File: config.mk
export PLATFORM = asap7
export DESIGN_NAME = gpio_decimal_entry_flat
export DESIGN_NICKNAME = d
export VERILOG_FILES = /design/src/rtl/gpio_pkg.sv /design/src/rtl/gpio_decimal_entry_if.sv /design/src/rtl/gpio_decimal_entry_key_debounce.sv /design/src/rtl/gpio_decimal_entry.sv /design/src/flat_wrapper.sv
export SDC_FILE = /design/constraint.sdc
export NUM_CORES = 1
export LEC_CHECK = 0
export ABC_CLOCK_PERIOD_IN_PS = 1237
export BUFFER_PORTS_ARGS = -buffer_cell BUFx2_ASAP7_75t_R
export CORE_AREA = 0.5 0.5 19.1 19.3
export CORNER = WC
export DETAILED_ROUTE_END_ITERATION = 8
export DIE_AREA = 0 0 19.6 19.8
export PLACE_DENSITY = 0.67
export REMOVE_ABC_BUFFERS = 1
export SKIP_LAST_GASP = 1
export SLEW_MARGIN = 20
export SYNTH_ARGS = -nofsm -noshare
export SYNTH_HDL_FRONTEND = slang
export SYNTH_SLANG_ARGS = --single-unit
File: constraint.sdc
# times in ps, capacitances in fF
create_clock -name clk -period 1237 [get_ports clk]
set_input_delay 247.4 -clock clk [delete_from_list [all_inputs] [get_ports clk]]
set_output_delay 247.4 -clock clk [all_outputs]
set_load 3 [all_outputs]
File: src/rtl/gpio_pkg.sv
// Shared types and constants for the decimal-entry GPIO peripheral.
package gpio_pkg;

  typedef enum logic [1:0] {
    EMPTY = 2'd0,
    ENTRY = 2'd1,
    FULL  = 2'd2
  } entry_state_t;

  localparam int KEY_APPEND = 0;
  localparam int KEY_CLEAR  = 1;
  localparam int KEY_COMMIT = 2;
  localparam int NUM_KEYS   = 3;

  localparam int DIGIT_W = 4;

  // True when the switch setting is a legal decimal digit (0-9).
  function automatic logic is_digit(input logic [DIGIT_W-1:0] d);
    return d <= DIGIT_W'(9);
  endfunction

endpackage

File: src/rtl/gpio_decimal_entry_if.sv
// CPU-side read handshake of the decimal-entry peripheral.
interface gpio_decimal_entry_if;
  logic        rd_en;
  logic [31:0] data_out;
  logic        valid;

  // CPU side: issues reads, observes the committed word.
  modport master (output rd_en, input data_out, input valid);
  // Peripheral side: presents the committed word, consumes reads.
  modport slave  (input rd_en, output data_out, output valid);
endinterface

File: src/rtl/gpio_decimal_entry_key_debounce.sv
// One push-button: 2-FF synchronizer, stability counter, press pulse.
module key_debounce #(
  parameter int DEBOUNCE_CYCLES = 500000
) (
  input  logic clk,
  input  logic rst,
  input  logic key_n,
  output logic press
);

  localparam int CNT_W = (DEBOUNCE_CYCLES > 1) ? $clog2(DEBOUNCE_CYCLES) : 1;
  localparam logic [CNT_W-1:0] CNT_LAST = CNT_W'(DEBOUNCE_CYCLES - 1);

  logic             sync1;
  logic             sync2;
  logic             level;
  logic [CNT_W-1:0] cnt;
  // fill marks when sync2 carries a sample taken after reset; armed is set
  // once such a sample shows the key released, so a key held through reset
  // never produces a press until it is released and pressed again.
  logic [1:0]       fill;
  logic             armed;

  // Synchronize, count consecutive disagreeing cycles, flip level and pulse.
  // NOTE: sequential state uses non-blocking assignments only, so every
  // register samples the pre-edge values regardless of statement order.
  always_ff @(posedge clk) begin
    if (rst) begin
      sync1 <= 1'b1;
      sync2 <= 1'b1;
      level <= 1'b1;
      cnt   <= '0;
      fill  <= '0;
      armed <= 1'b0;
      press <= 1'b0;
    end else begin
      sync1 <= key_n;
      sync2 <= sync1;
      fill  <= {fill[0], 1'b1};
      press <= 1'b0;
      if (fill[1] && sync2) begin
        armed <= 1'b1;
      end
      if (sync2 != level) begin
        if (cnt == CNT_LAST) begin
          level <= sync2;
          cnt   <= '0;
          // level is still 1 here only for a release-to-press transition
          press <= armed && level;
        end else begin
          cnt <= cnt + 1'b1;
        end
      end else begin
        cnt <= '0;
      end
    end
  end

endmodule

File: src/rtl/gpio_decimal_entry.sv
// Decimal keypad entry: debounced keys drive an accumulator FSM whose
// committed value is offered to the CPU as a read-once word.
module gpio_decimal_entry
  import gpio_pkg::*;
#(
  parameter int DEBOUNCE_CYCLES = 500000,
  parameter int MAX_DIGITS      = 5
) (
  input  logic                  clk,
  input  logic                  rst,
  input  logic [DIGIT_W-1:0]    sw,
  input  logic [NUM_KEYS-1:0]   key_n,
  gpio_decimal_entry_if.slave   cpu,
  output logic [31:0]           entry_value,
  output logic [2:0]            digit_count,
  output logic                  err
);

  logic [NUM_KEYS-1:0] press;

  entry_state_t state_q, state_d;
  logic [31:0]  acc_q,   acc_d;
  logic [2:0]   cnt_q,   cnt_d;
  logic [31:0]  data_q,  data_d;
  logic         valid_q, valid_d;
  logic         err_q,   err_d;

  logic ev_clear;
  logic ev_commit;
  logic ev_append;

  for (genvar k = 0; k < NUM_KEYS; k++) begin : g_key
    key_debounce #(.DEBOUNCE_CYCLES(DEBOUNCE_CYCLES)) u_key (
      .clk   (clk),
      .rst   (rst),
      .key_n (key_n[k]),
      .press (press[k])
    );
  end

  // Only the highest-priority event in a cycle acts.
  assign ev_clear  = press[KEY_CLEAR];
  assign ev_commit = press[KEY_COMMIT] && !ev_clear;
  assign ev_append = press[KEY_APPEND] && !ev_clear && !press[KEY_COMMIT];

  // Next-state logic for the entry FSM, accumulator and CPU handshake.
  // NOTE: every variable gets its hold value first, so no path through the
  // block leaves one unassigned and no latch is inferred.
  always_comb begin
    state_d = state_q;
    acc_d   = acc_q;
    cnt_d   = cnt_q;
    data_d  = data_q;
    valid_d = valid_q;
    err_d   = err_q;

    if (cpu.rd_en) begin
      valid_d = 1'b0;
    end

    if (ev_clear) begin
      acc_d   = '0;
      cnt_d   = '0;
      err_d   = 1'b0;
      state_d = EMPTY;
    end else if (ev_commit) begin
      // a commit in the same cycle as a read wins: the new word stays valid
      data_d  = acc_q;
      valid_d = 1'b1;
      acc_d   = '0;
      cnt_d   = '0;
      state_d = EMPTY;
    end else if (ev_append) begin
      if (is_digit(sw) && state_q != FULL) begin
        acc_d   = acc_q * 32'd10 + 32'(sw);
        cnt_d   = cnt_q + 3'd1;
        state_d = (cnt_d == 3'(MAX_DIGITS)) ? FULL : ENTRY;
      end else begin
        err_d = 1'b1;
      end
    end
  end

  // State registers; all outputs come straight from here.
  always_ff @(posedge clk) begin
    if (rst) begin
      state_q <= EMPTY;
      acc_q   <= '0;
      cnt_q   <= '0;
      data_q  <= '0;
      valid_q <= 1'b0;
      err_q   <= 1'b0;
    end else begin
      state_q <= state_d;
      acc_q   <= acc_d;
      cnt_q   <= cnt_d;
      data_q  <= data_d;
      valid_q <= valid_d;
      err_q   <= err_d;
    end
  end

  assign entry_value  = acc_q;
  assign digit_count  = cnt_q;
  assign err          = err_q;
  assign cpu.data_out = data_q;
  assign cpu.valid    = valid_q;

endmodule

File: src/flat_wrapper.sv
// flat-port wrapper written by rule: the top's interface ports become plain ports
module gpio_decimal_entry_flat import gpio_pkg::*;
#(
  parameter int DEBOUNCE_CYCLES = 500000,
  parameter int MAX_DIGITS      = 5
)
  (clk, rst, sw, key_n, entry_value, digit_count, err, cpu_rd_en, cpu_data_out, cpu_valid);
  gpio_decimal_entry_if cpu_i ();
  input  logic clk;
  input  logic rst;
  input  logic [DIGIT_W-1:0] sw;
  input  logic [NUM_KEYS-1:0] key_n;
  output logic [31:0] entry_value;
  output logic [2:0] digit_count;
  output logic err;
  input wire logic [$bits(cpu_i.rd_en)-1:0] cpu_rd_en;
  output wire logic [$bits(cpu_i.data_out)-1:0] cpu_data_out;
  output wire logic [$bits(cpu_i.valid)-1:0] cpu_valid;
  assign cpu_i.rd_en = cpu_rd_en;
  assign cpu_data_out = cpu_i.data_out;
  assign cpu_valid = cpu_i.valid;
  gpio_decimal_entry #(.DEBOUNCE_CYCLES(DEBOUNCE_CYCLES), .MAX_DIGITS(MAX_DIGITS)) u_core (.clk(clk), .rst(rst), .sw(sw), .key_n(key_n), .cpu(cpu_i), .entry_value(entry_value), .digit_count(digit_count), .err(err));
endmodule
Yosys cells after proc, flatten, opt, wreduce, memory -nomap -nowiden
Index checks and enable logic that the tools add are counted.

Flip-flop bits (word level): 149. Bits in latches: 0. Bits in writable memories: 0. Memory bits (read-only): 0. Input port bits: 10. Output and inout bits: 69. Logic and storage cells: 87. Memories kept: 0.

Add/subtract/negate cells: 5. Multiply operators: 1. Div/mod/pow operators: 0. Order comparisons: 1. Equal/unequal tests: 8. Shift operators: 0. Multiplexer cells: 7. Bitwise logic cells: 9. Reductions and logical operators: 26.

Operators with widths (count): 19-bit by 1-bit adder with 19-bit output (second input constant) (3); 19-bit == test (second input constant) (3); 32-bit by 4-bit adder with 32-bit output (1); 32-bit by 3-bit multiplier with 31-bit output (second input constant) (1); 3-bit OR reduction (7); 1-bit logical AND (10); 2-bit AND reduction (5); 1-bit inverter (9); 1-bit two-way mux (6); 4-bit less-or-equal comparator (second input constant) (1); 3-bit by 1-bit adder with 3-bit output (second input constant) (1); 3-bit == test (second input constant) (1); 1-bit inequality test (3); 3-bit AND reduction (1); 1-bit zero test (2); 2-bit two-way mux (1); 2-bit inequality test (second input constant) (1); 2-bit OR reduction (1).

Longest topological paths before layout
Gate-level depths: netlist of run 1.

Depth after elaboration: 4. Depth in mapped cells: 16. Depth with buffers taken out: 14.

Cells and area by module
A second synthesis of run 1 with hierarchy kept.

Cells, all modules: 1317. Area, all modules: 159.972 um2.

Modules (own cells, without submodules): gpio_decimal_entry (times used 1, cells an instance 975, area each 112.383 um2, sequential area each 20.704 um2); key_debounce (times used 3, cells an instance 114, area each 15.863 um2, sequential area each 7.582 um2).

Least setup slack after synthesis of run 1
Ideal clock, no wire load.

Path kind: register -> register. From: reg u_core.acc_q[3], in the netlist u_core.entry_value[3]. To: reg u_core.acc_q[30], in the netlist u_core.entry_value[30]. Library setup time: 27.4 ps. Arrival: 817.3 ps. Required time: 1209.6 ps. Slack: 392.3 ps. Cell stages (with the launch flop): 16. Buffers on the path: 1. Clock period less this slack: 844.7 ps. Cell sequence: DFFHQNx1 > BUFx2 > XOR2x2 > AND2x2 > FAx1 > NOR2x1 > AO22x1 > AO22x2 > OA21x2 > OA31x2 > XNOR2x2 > AND5x2 > AND5x2 > AND4x2 > AND5x1 > OR3x2.

Longest elaborated chain between the ends: 2.

RTL lines: start: declaration (line gpio_decimal_entry.sv:22) `logic [31:0] acc_q, acc_d;`; start signal: assignment (line gpio_decimal_entry.sv:88) `acc_q <= '0;`; start signal: assignment (line gpio_decimal_entry.sv:95) `acc_q <= acc_d;`; 32-bit by 3-bit multiplier with 31-bit output (line gpio_decimal_entry.sv:75) `acc_d = acc_q * 32'd10 + 32'(sw);`; 32-bit by 4-bit adder with 32-bit output (line gpio_decimal_entry.sv:75).

No other way between the ends. A chain may end at the register's enable or synchronous reset.

Worst setup path in the final report of run 1
From: reg u_core.acc_q[23], in the netlist u_core.entry_value[23]. To: reg u_core.acc_q[28], in the netlist u_core.entry_value[28].

The elaborated chain is that of the path after synthesis.

==> results of run 1 <==
## synthesized netlist by cell type (14+ instances only)
master | n | area, um^2
AND2x2 | 58 | 5.07
AND3x1 | 100 | 8.75
AND4x1 | 23 | 2.35
AO21x1 | 68 | 5.95
AOI21x1 | 16 | 1.87
BUFx2 | 113 | 8.24
DFFHQNx1 | 145 | 42.3
INVx1 | 105 | 4.59
MAJx2 | 14 | 1.84
NAND2x1 | 85 | 7.44
NOR2x1 | 44 | 3.85
OA211x2 | 62 | 7.23
OA21x2 | 44 | 4.49
OAI21x1 | 31 | 3.62
OR2x2 | 50 | 4.37
OR3x1 | 84 | 7.35
XNOR2x2 | 62 | 9.94
XOR2x2 | 51 | 8.18
## placed cells by master, fill, tap and decap left out, drive strengths merged, types with 6 or more instances in the layout
master and n:
INV 113, OR4 8, AND4 26, AND3 100, OAI21 31, NAND3 6, AO22 10, OR3 86
XOR2 51, OA211 62, AND5 13, MAJ 14, NOR2 44, CKINVDC 9, BUF 106, OR2 50
NAND2 85, XNOR2 64, NOR3 9, OA21 44, DFFHQN 145, AO21 68, AND2 59, AOI21 16
AOI211 7
## sequential cells by signal (all words and copies together), names as in the netlist
signal	cells
u_core.g_key.u_key.cnt	57
u_core.cpu.data_out	32
u_core.entry_value	32
u_core.digit_count	3
u_core.g_key.u_key.armed	3
u_core.g_key.u_key.level	3
u_core.g_key.u_key.press	3
u_core.g_key.u_key.sync1	3
u_core.g_key.u_key.sync2	3
u_core.g_key.u_key.fill	2
u_core.state_q	2
u_core.cpu.valid	1
u_core.err	1
## worst max path at each step
| stage | endpoint | slack [ps] | depth (start not counted) |
|---|---|---|---|
| floorplan | u_core.entry_value[30] | 381 | 14 |
| global placement | u_core.entry_value[31] | 357 | 11 |
| detailed placement | u_core.entry_value[28] | 339 | 11 |
| CTS | u_core.entry_value[28] | 329 | 11 |
| global route | u_core.entry_value[28] | 297 | 11 |
| finish | u_core.entry_value[28] | 318 | 11 |
## power groups by stage
stage | clock network (mW) | registers, mW | logic, mW
floorplan | 0 | 0.114 | 0.00391
global placement | 0 | 0.114 | 0.00535
detailed placement | 0 | 0.114 | 0.00536
CTS | 0.120 | 0.110 | 0.00538
global route | 0.124 | 0.110 | 0.00555
finish | 0.118 | 0.110 | 0.00535
## cells by family (layout without fill, tap and decap cells)
family,count (synthesis),after routing,synth area share (%)
fa+ha+maj,18,18,1.73
flops,145,145,27.5
xor+xnor,115,115,12.0
simple gates,490,490,29.7
buf+inv,233,228,9.16
compound gates,265,265,19.9
## per-layer routing
layer  track usage, %  vias to the layer above  share of wire (%)  wire length, um
M3               19.1                      452                 49             1500
M2               23.2                     5867                 43             1300
M6                  0                        0                  0                0
M1                  -                     4248                  -                -
M4               2.04                       51                6.4              195
M7                  0                        -                  0                0
M5               1.69                        0                1.4               44
## layout make-up
type / count / area (um^2)
multi-input combinational: 888 / 97.3
inverter: 110 / 4.90
fill: 1747 / 183
timing repair buffer: 86 / 6.28
sequential: 145 / 42.3
tap: 138 / 4.02
clock buffer: 20 / 4.45
clock inverter: 12 / 3.16
## metrics by stage
stage	cell area [um^2]	power (mW)	worst slack, ps
2_1_floorplan	145	0.118	381
3_3_place_gp	155	0.120	357
3_5_place_dp	155	0.120	339
4_1_cts	162	0.236	329
5_1_grt	162	0.240	297
6_report	162	0.234	318
==> flow_summary.yaml, run 1 <==
status:
  outcome: "finished clean"
critical_path:
  crit_buf_inv: 1
  path_delay_family: "simple AND/OR/NAND/NOR gates"
  crit_arrival_ps: 1036
  critical_path_class: "reg -> reg"
  critical_path.endpoint_type: "flop"
  crit_chain: "INVx1 -> FAx1 -> OR2x2 -> AO21x1 -> OR4x1 -> OA21x2 -> OA21x2 -> XOR2x2 -> OR5x1 -> OA31x2 -> OA31x2"
  cp-startpoint: "u_core.entry_value[23]"
  critPathMaxStageDelay_ps: 193
  crit_required_ps: 1355
  r2r_slack_ps: 318
  start_kind: "flop"
  rr_worst_depth: 11
  regToRegStartpoint: "u_core.entry_value[23]"
  r2r_end: "u_core.entry_value[28]"
  cp_slowest_cell: "FAx1"
  cp_max_fo: 16
sta:
  hold_violations: 0
  timing.final.max_slew_violations: 0
  grt_setup_unrepaired: "false"
  fin_worst_skew_ps: 10.4
  tightest_slew_ps: 239
  max_slew_margin_pct: 25.2
  min_period_over_period_pct: 74.3
  setup_tns_ps: 0
  setup_viol: 0
  holdWs_ps: 60.2
  clock.fmax_ghz: 1.09
  period_needed_ps: 919
cells_and_area:
  area_growth_pct: 5.68
  fin_nets: 1262
  final_cells: 1399
  n_antenna_cell: 0
  drive_gt1_share_pct: 38.9
  fin_util_pct: 47.1
cts:
  cts.sinks: 145
  clockBufferDepth: 2
  cts_hold_buf: 0
  h-tree-depth: 4
  cts_tree: "done"
  path_clk_slew_ps: 27
  clockRootBuffer: "BUFx4"
  clkLatencyLatePin_ps: 129
  cts-buffers-inserted: 17
  cts_resized: 0
  postCtsSetupRepairBufs: 0
detailed_routing:
  wl_per_cell_um: 2.17
  ant_nets: 0
  drcViolationCount: 0
  drtIter0Drc: 180
  wl_mm: 3.04
  vias: 10600
  viasPerCell: 7.59
  firstDrtPassIters: 4
placement:
  dpl.cell_count: 1367
  place_congestion: 0.601
  dp_hpwl_mm: 2.27
  io_buffers: 78
yosys:
  syn_area_um2: 154
  ys_async_sr_fraction_pct: 0
  synth_flop_cell: "DFFHQNx1"
  synth_cells: 1266
  avgSynthCellArea_um2: 0.121
  ys_seq_area_share_pct: 27.5
  yosysUniqueCellTypes: 47
  synth_seq_cells: 145
  ys_warn_count: 1
power:
  leakagePower_nw: 2380
  p_sw_uw: 54.9
  clkPwrFrac_pct: 50.6
  max-vdd-ir-drop_mv: 0.867
  combPwrFrac_pct: 2.3
  seqPwrFrac_pct: 47.2
  power_density_mw_per_mm2: 1440
  switching_share_pct: 23.4
  internal_power_uw: 177
die:
  num_rows: 69
  die-area_um2: 388
  io_pins: 79
  core_area_um2: 345
  initial_utilization_pct: 44.5
  dieWidth_um: 19.6
  die_h_um: 19.8
worst_hold_path:
  hold_class: "reg -> reg"
  hp-start: "u_core.g_key[2].u_key.sync1"
  holdPathStages: 1
  hold_path_end: "u_core.g_key[2].u_key.sync2"
global_route:
  overflow: 0
  grt_pass1_vias: 9570
  grt_max_degree: 42
  track_usage_pct: 9.51
  grt_pass1_wl_mm: 4.77
run:
  maxCapViolations: 0
No activity file was read; power rests on OpenSTA's default activity.
==> inputs of run 2 (changes only) <==
ABC_CLOCK_PERIOD_IN_PS = 775   (was 1237)
PLACE_DENSITY = 0.69   (was 0.67)
clock period = 775 ps   (was 1237 ps; I/O delays follow)
==> run 2 against run 1 <==
Against the previous run: core utilization grew 1.5 points; global-route usage increased by 0.33 points; wire length up 4.0%; largest power group unchanged.
==> flow_summary.yaml, run 2 (synthesis gave the netlist of run 1 again) <==
detailed_routing:
  viasPerCell: 7.60
  firstDrtPassIters: 4
  ant_nets: 0
  vias: 11100
  drtIter0Drc: 214
  wl_per_cell_um: 2.16
  drcViolationCount: 0
  wl_mm: 3.16
sta:
  grt_setup_unrepaired: "true"
  max_slew_margin_pct: 31.7
  clock.fmax_ghz: 1.30
  min_period_over_period_pct: 99.6
  timing.final.max_slew_violations: 0
  setup_viol: 0
  period_needed_ps: 772
  setup_tns_ps: 0
  fin_worst_skew_ps: 10.9
  setup_slack_ps: 2.81
  holdWs_ps: 61.5
  tightest_slew_ps: 219
  hold_violations: 0
global_route:
  grt_max_degree: 42
  grt_pass1_vias: 10000
  track_usage_pct: 9.84
  overflow: 0
  grt_pass1_wl_mm: 4.96
die:
  die-area_um2: 388
  core_area_um2: 345
  io_pins: 79
  die_h_um: 19.8
  initial_utilization_pct: 44.5
  num_rows: 69
  dieWidth_um: 19.6
power:
  switching_share_pct: 22.1
  power_density_mw_per_mm2: 2280
  combPwrFrac_pct: 2.0
  seqPwrFrac_pct: 46.2
  internal_power_uw: 295
  clkPwrFrac_pct: 51.8
  total_power_uw: 381
  p_sw_uw: 84.4
  leakagePower_nw: 2540
  max-vdd-ir-drop_mv: 2.03
cells_and_area:
  drive_gt1_share_pct: 42.0
  fin_util_pct: 48.6
  n_antenna_cell: 0
  fin_area_um2: 168
  final_cells: 1464
  fin_nets: 1327
  area_growth_pct: 9.05
  mostFrequentLayoutCells: "DFFHQNx1, BUFx2, INVx1, AND3x1, NAND2x1"
  final_common_cell: "DFFHQNx1"
  largest_reg_flops: 57
  regMostFlops: "u_core.g_key.u_key.cnt"
cts:
  clockRootBuffer: "BUFx4"
  cts.sinks: 145
  path_clk_slew_ps: 25
  h-tree-depth: 4
  clockBufferDepth: 2
  clkLatencyLatePin_ps: 128
  cts_hold_buf: 0
  cts-buffers-inserted: 17
  cts_tree: "done"
run:
  maxCapViolations: 0
placement:
  place_congestion: 0.609
  pre_cts_ws_ps: -7.36
  dpl.cell_count: 1423
  io_buffers: 78
  place_area_um2: 159
  dp_hpwl_mm: 2.38
critical_path:
  critical_path_class: "reg -> reg"
  crit_arrival_ps: 877
  crit_required_ps: 880
  critical_path.endpoint_type: "flop"
  cp_max_fo: 4
  start_kind: "flop"
status:
  outcome: "finished clean"
worst_hold_path:
  hold_class: "in -> reg"
[run 2: timing repair]
action | in CTS | in global routing
pin swaps | 0 | 22
setup endpoints to repair | 7 | 11
setup buffers | 0 | 9
resized for setup | 1 | 6
[run 2: power by group through the flow]
stage | combinational [mW] | sequential (mW) | clock [mW]
5_1_grt | 0.00798 | 0.176 | 0.206
2_1_floorplan | 0.00521 | 0.182 | 0
6_report | 0.00767 | 0.176 | 0.198
3_5_place_dp | 0.00767 | 0.182 | 0
3_3_place_gp | 0.00763 | 0.182 | 0
4_1_cts | 0.00768 | 0.176 | 0.200
[run 2: layout make-up]
| cell class | count | area (um^2) |
|---|---|---|
| Fill cell | 1735 | 177 |
| Clock buffer | 23 | 5.12 |
| Sequential cell | 145 | 42.3 |
| Multi-Input combinational cell | 888 | 97.6 |
| Inverter | 110 | 4.90 |
| Tap cell | 138 | 4.02 |
| Clock inverter | 9 | 2.13 |
| Timing Repair Buffer | 151 | 11.6 |
[run 2: final timing paths]
check / from / slack [ps] / endpoint / cells after the start
setup / recovery: u_core.entry_value[3] / 3 / u_core.entry_value[31] / 16
hold / removal: key_n[1] / 61 / u_core.g_key[1].u_key.sync1 / 2
setup reg to reg: u_core.entry_value[3] / 3 / u_core.entry_value[31] / 16
hold reg to reg: u_core.g_key[2].u_key.fill[0] / 64 / u_core.g_key[0].u_key.fill[1] / 1
[run 2: worst max-delay path: stages (launching register included)]
cell and delay, ps:
DFFHQNx1 90, XOR2x2 62, AND2x4 30, FAx1 31, BUFx2 45, NAND2x1 17
AO22x2 37, OA21x2 40, OA31x2 45, BUFx3 28, AOI221x1 42, BUFx2 48
OA211x2 54, NOR3x1 28, AND4x1 61, AND5x1 65, OR4x1 26
[run 2: routing by layer]
layer | up-vias | track usage [%] | routed length [um]
M1 | 4379 | - | -
M2 | 6139 | 23.7 | 1300
M7 | - | 0 | 0
M4 | 55 | 1.87 | 243
M6 | 0 | 0 | 0
M3 | 556 | 20.1 | 1560
M5 | 0 | 2.10 | 62
==> inputs of run 3 (changes only) <==
CORE_AREA = 1.2 1.2 19.8 20   (was 0.5 0.5 19.1 19.3)
DIE_AREA = 0 0 21 21.2   (was 0 0 19.6 19.8)
PLACE_DENSITY = 0.66   (was 0.69)
SETUP_SLACK_MARGIN = 50.0   (was default)
==> run 3 against run 2 <==
Against the previous run: global-route usage fell by 1.2 points; largest cell class unchanged; final cell count increased by 1.4%; sequential share of layout area shrank 0.22 points; wire length is 2.2% higher; setup slack gained 7.4 ps; register-to-register slack gained 7 ps; maximum frequency grew 0.97%; via count rose by 0.21%.
==> flow_summary.yaml, run 3 (synthesis gave the netlist of run 1 again) <==
status:
  outcome: "finished clean"
global_route:
  overflow: 0
  track_usage_pct: 8.60
  grt_pass1_wl_mm: 5.02
  grt_max_degree: 42
  grt_pass1_vias: 9900
placement:
  place_congestion: 0.619
  dp_hpwl_mm: 2.44
  io_buffers: 78
die:
  io_pins: 79
  core_area_um2: 345
  num_rows: 69
  initial_utilization_pct: 44.5
  die_h_um: 21.2
  die-area_um2: 445
  dieWidth_um: 21
run:
  maxCapViolations: 0
detailed_routing:
  wl_per_cell_um: 2.18
  vias: 11200
  firstDrtPassIters: 4
  ant_nets: 0
  viasPerCell: 7.51
  wl_mm: 3.23
  drtIter0Drc: 296
  drcViolationCount: 0
sta:
  clock.fmax_ghz: 1.31
  hold_violations: 0
  setup_viol: 0
  fin_worst_skew_ps: 10.4
  tightest_slew_ps: 227
  grt_setup_unrepaired: "true"
  holdWs_ps: 61.2
  max_slew_margin_pct: 29.2
  timing.final.max_slew_violations: 0
  min_period_over_period_pct: 98.7
  period_needed_ps: 765
cts:
  clockRootBuffer: "BUFx4"
  cts.sinks: 145
  h-tree-depth: 4
  cts-buffers-inserted: 17
  clockBufferDepth: 2
  clkLatencyLatePin_ps: 128
  path_clk_slew_ps: 26
  cts_tree: "done"
critical_path:
  cp-startpoint: "u_core.entry_value[3]"
  regToRegStartpoint: "u_core.entry_value[3]"
  r2r_slack_ps: 10
  critical_path_class: "reg -> reg"
  crit_required_ps: 877
  r2r_end: "u_core.entry_value[29]"
  start_kind: "flop"
  critical_path.endpoint_type: "flop"
  rr_worst_depth: 15
  crit_end: "u_core.entry_value[29]"
  crit_arrival_ps: 867
  cp_max_fo: 3
power:
  total_power_uw: 369
  combPwrFrac_pct: 2.1
  internal_power_uw: 281
  clkPwrFrac_pct: 50.1
  p_sw_uw: 84.9
  max-vdd-ir-drop_mv: 1.25
  seqPwrFrac_pct: 47.8
  switching_share_pct: 23.0
  power_density_mw_per_mm2: 2180
  leakagePower_nw: 2580
cells_and_area:
  mostFrequentLayoutCells: "BUFx2, DFFHQNx1, INVx1, AND3x1, NAND2x1"
  final_common_cell: "BUFx2"
  drive_gt1_share_pct: 43.2
  n_antenna_cell: 0
  largest_reg_flops: 57
  regMostFlops: "u_core.g_key.u_key.cnt"
  fin_nets: 1348
  area_growth_pct: 9.99
worst_hold_path:
  hold_class: "in -> reg"
[run 3: cell types whose count changed in the layout (fill, tap and decap cells not counted), sizes merged]
cell / change
BUF: +19
INV: +3
CKINVDC: -1
[run 3: power by group through the flow]
stage | registers (mW) | logic [mW] | clock network, mW
2_1_floorplan | 0.182 | 0.00521 | 0
3_3_place_gp | 0.182 | 0.00765 | 0
3_5_place_dp | 0.182 | 0.00768 | 0
4_1_cts | 0.176 | 0.00774 | 0.187
5_1_grt | 0.176 | 0.00816 | 0.193
6_report | 0.176 | 0.00787 | 0.185
[run 3: metrics by stage]
stage / setup TNS (ps) / cells / setup slack (ps) / area (um^2) / utilization, %
2_1_floorplan: -654 / 1143 / -81.0 / 145 / -
3_3_place_gp: -5.59 / 1426 / -3.21 / 159 / 46.2
3_5_place_dp: -53.3 / 1426 / -12.6 / 159 / 46.2
4_1_cts: 0 / 1470 / 9.39 / 168 / 48.6
5_1_grt: -21.9 / 1485 / -6.69 / 169 / 49.0
6_report: 0 / 1485 / 10.2 / 169 / 49.0
[run 3: critical path, cell delays in order (launching register included)]
cell and delay, ps:
DFFHQNx1 92, XOR2x2 51, AND2x4 32, FAx1 45
NOR2x1 32, AO22x1 44, AO22x2 41, BUFx2 31
XNOR2x2 48, AND3x1 48, BUFx2 39, AND2x2 30
AND4x1 53, AND4x1 50, AND5x1 63, OA31x2 40
[run 3: final cells by class]
cell class / count / area (um^2)
Fill cell: 1805 / 176
Inverter: 110 / 4.90
Clock inverter: 11 / 2.11
Sequential cell: 145 / 42.3
Tap cell: 138 / 4.02
Multi-Input combinational cell: 888 / 98.1
Clock buffer: 21 / 4.48
Timing Repair Buffer: 172 / 13.1
[run 3: layer usage]
| metal | GRT usage, % | vias to the layer above | wire [um] |
|---|---|---|---|
| M7 | 0 | - | 0 |
| M6 | 0 | 0 | 0 |
| M5 | 1.59 | 0 | 53 |
| M4 | 2.08 | 59 | 283 |
| M3 | 16.9 | 573 | 1550 |
| M2 | 21.3 | 6100 | 1340 |
| M1 | - | 4420 | - |
[run 3: worst min-delay path by stage]
stage                                startpoint                          end  slack [ps]  cells past startpoint
finish                                 key_n[1]  u_core.g_key[1].u_key.sync1          61                      2
global placement    u_core.g_key[1].u_key.sync1  u_core.g_key[1].u_key.sync2          68                      1
detailed placement  u_core.g_key[2].u_key.sync1  u_core.g_key[2].u_key.sync2          68                      1
floorplan           u_core.g_key[0].u_key.sync1  u_core.g_key[0].u_key.sync2          67                      1
global route                           key_n[1]  u_core.g_key[1].u_key.sync1          54                      2
CTS                                    key_n[1]  u_core.g_key[1].u_key.sync1          57                      2
[run 3: what timing repair did]
item,CTS,global route
endpoints found under the hold margin,0,0
pin swaps,26,28
resized for setup,14,4
setup endpoints to repair,17,23
hold buffers,0,0
setup buffers,12,15
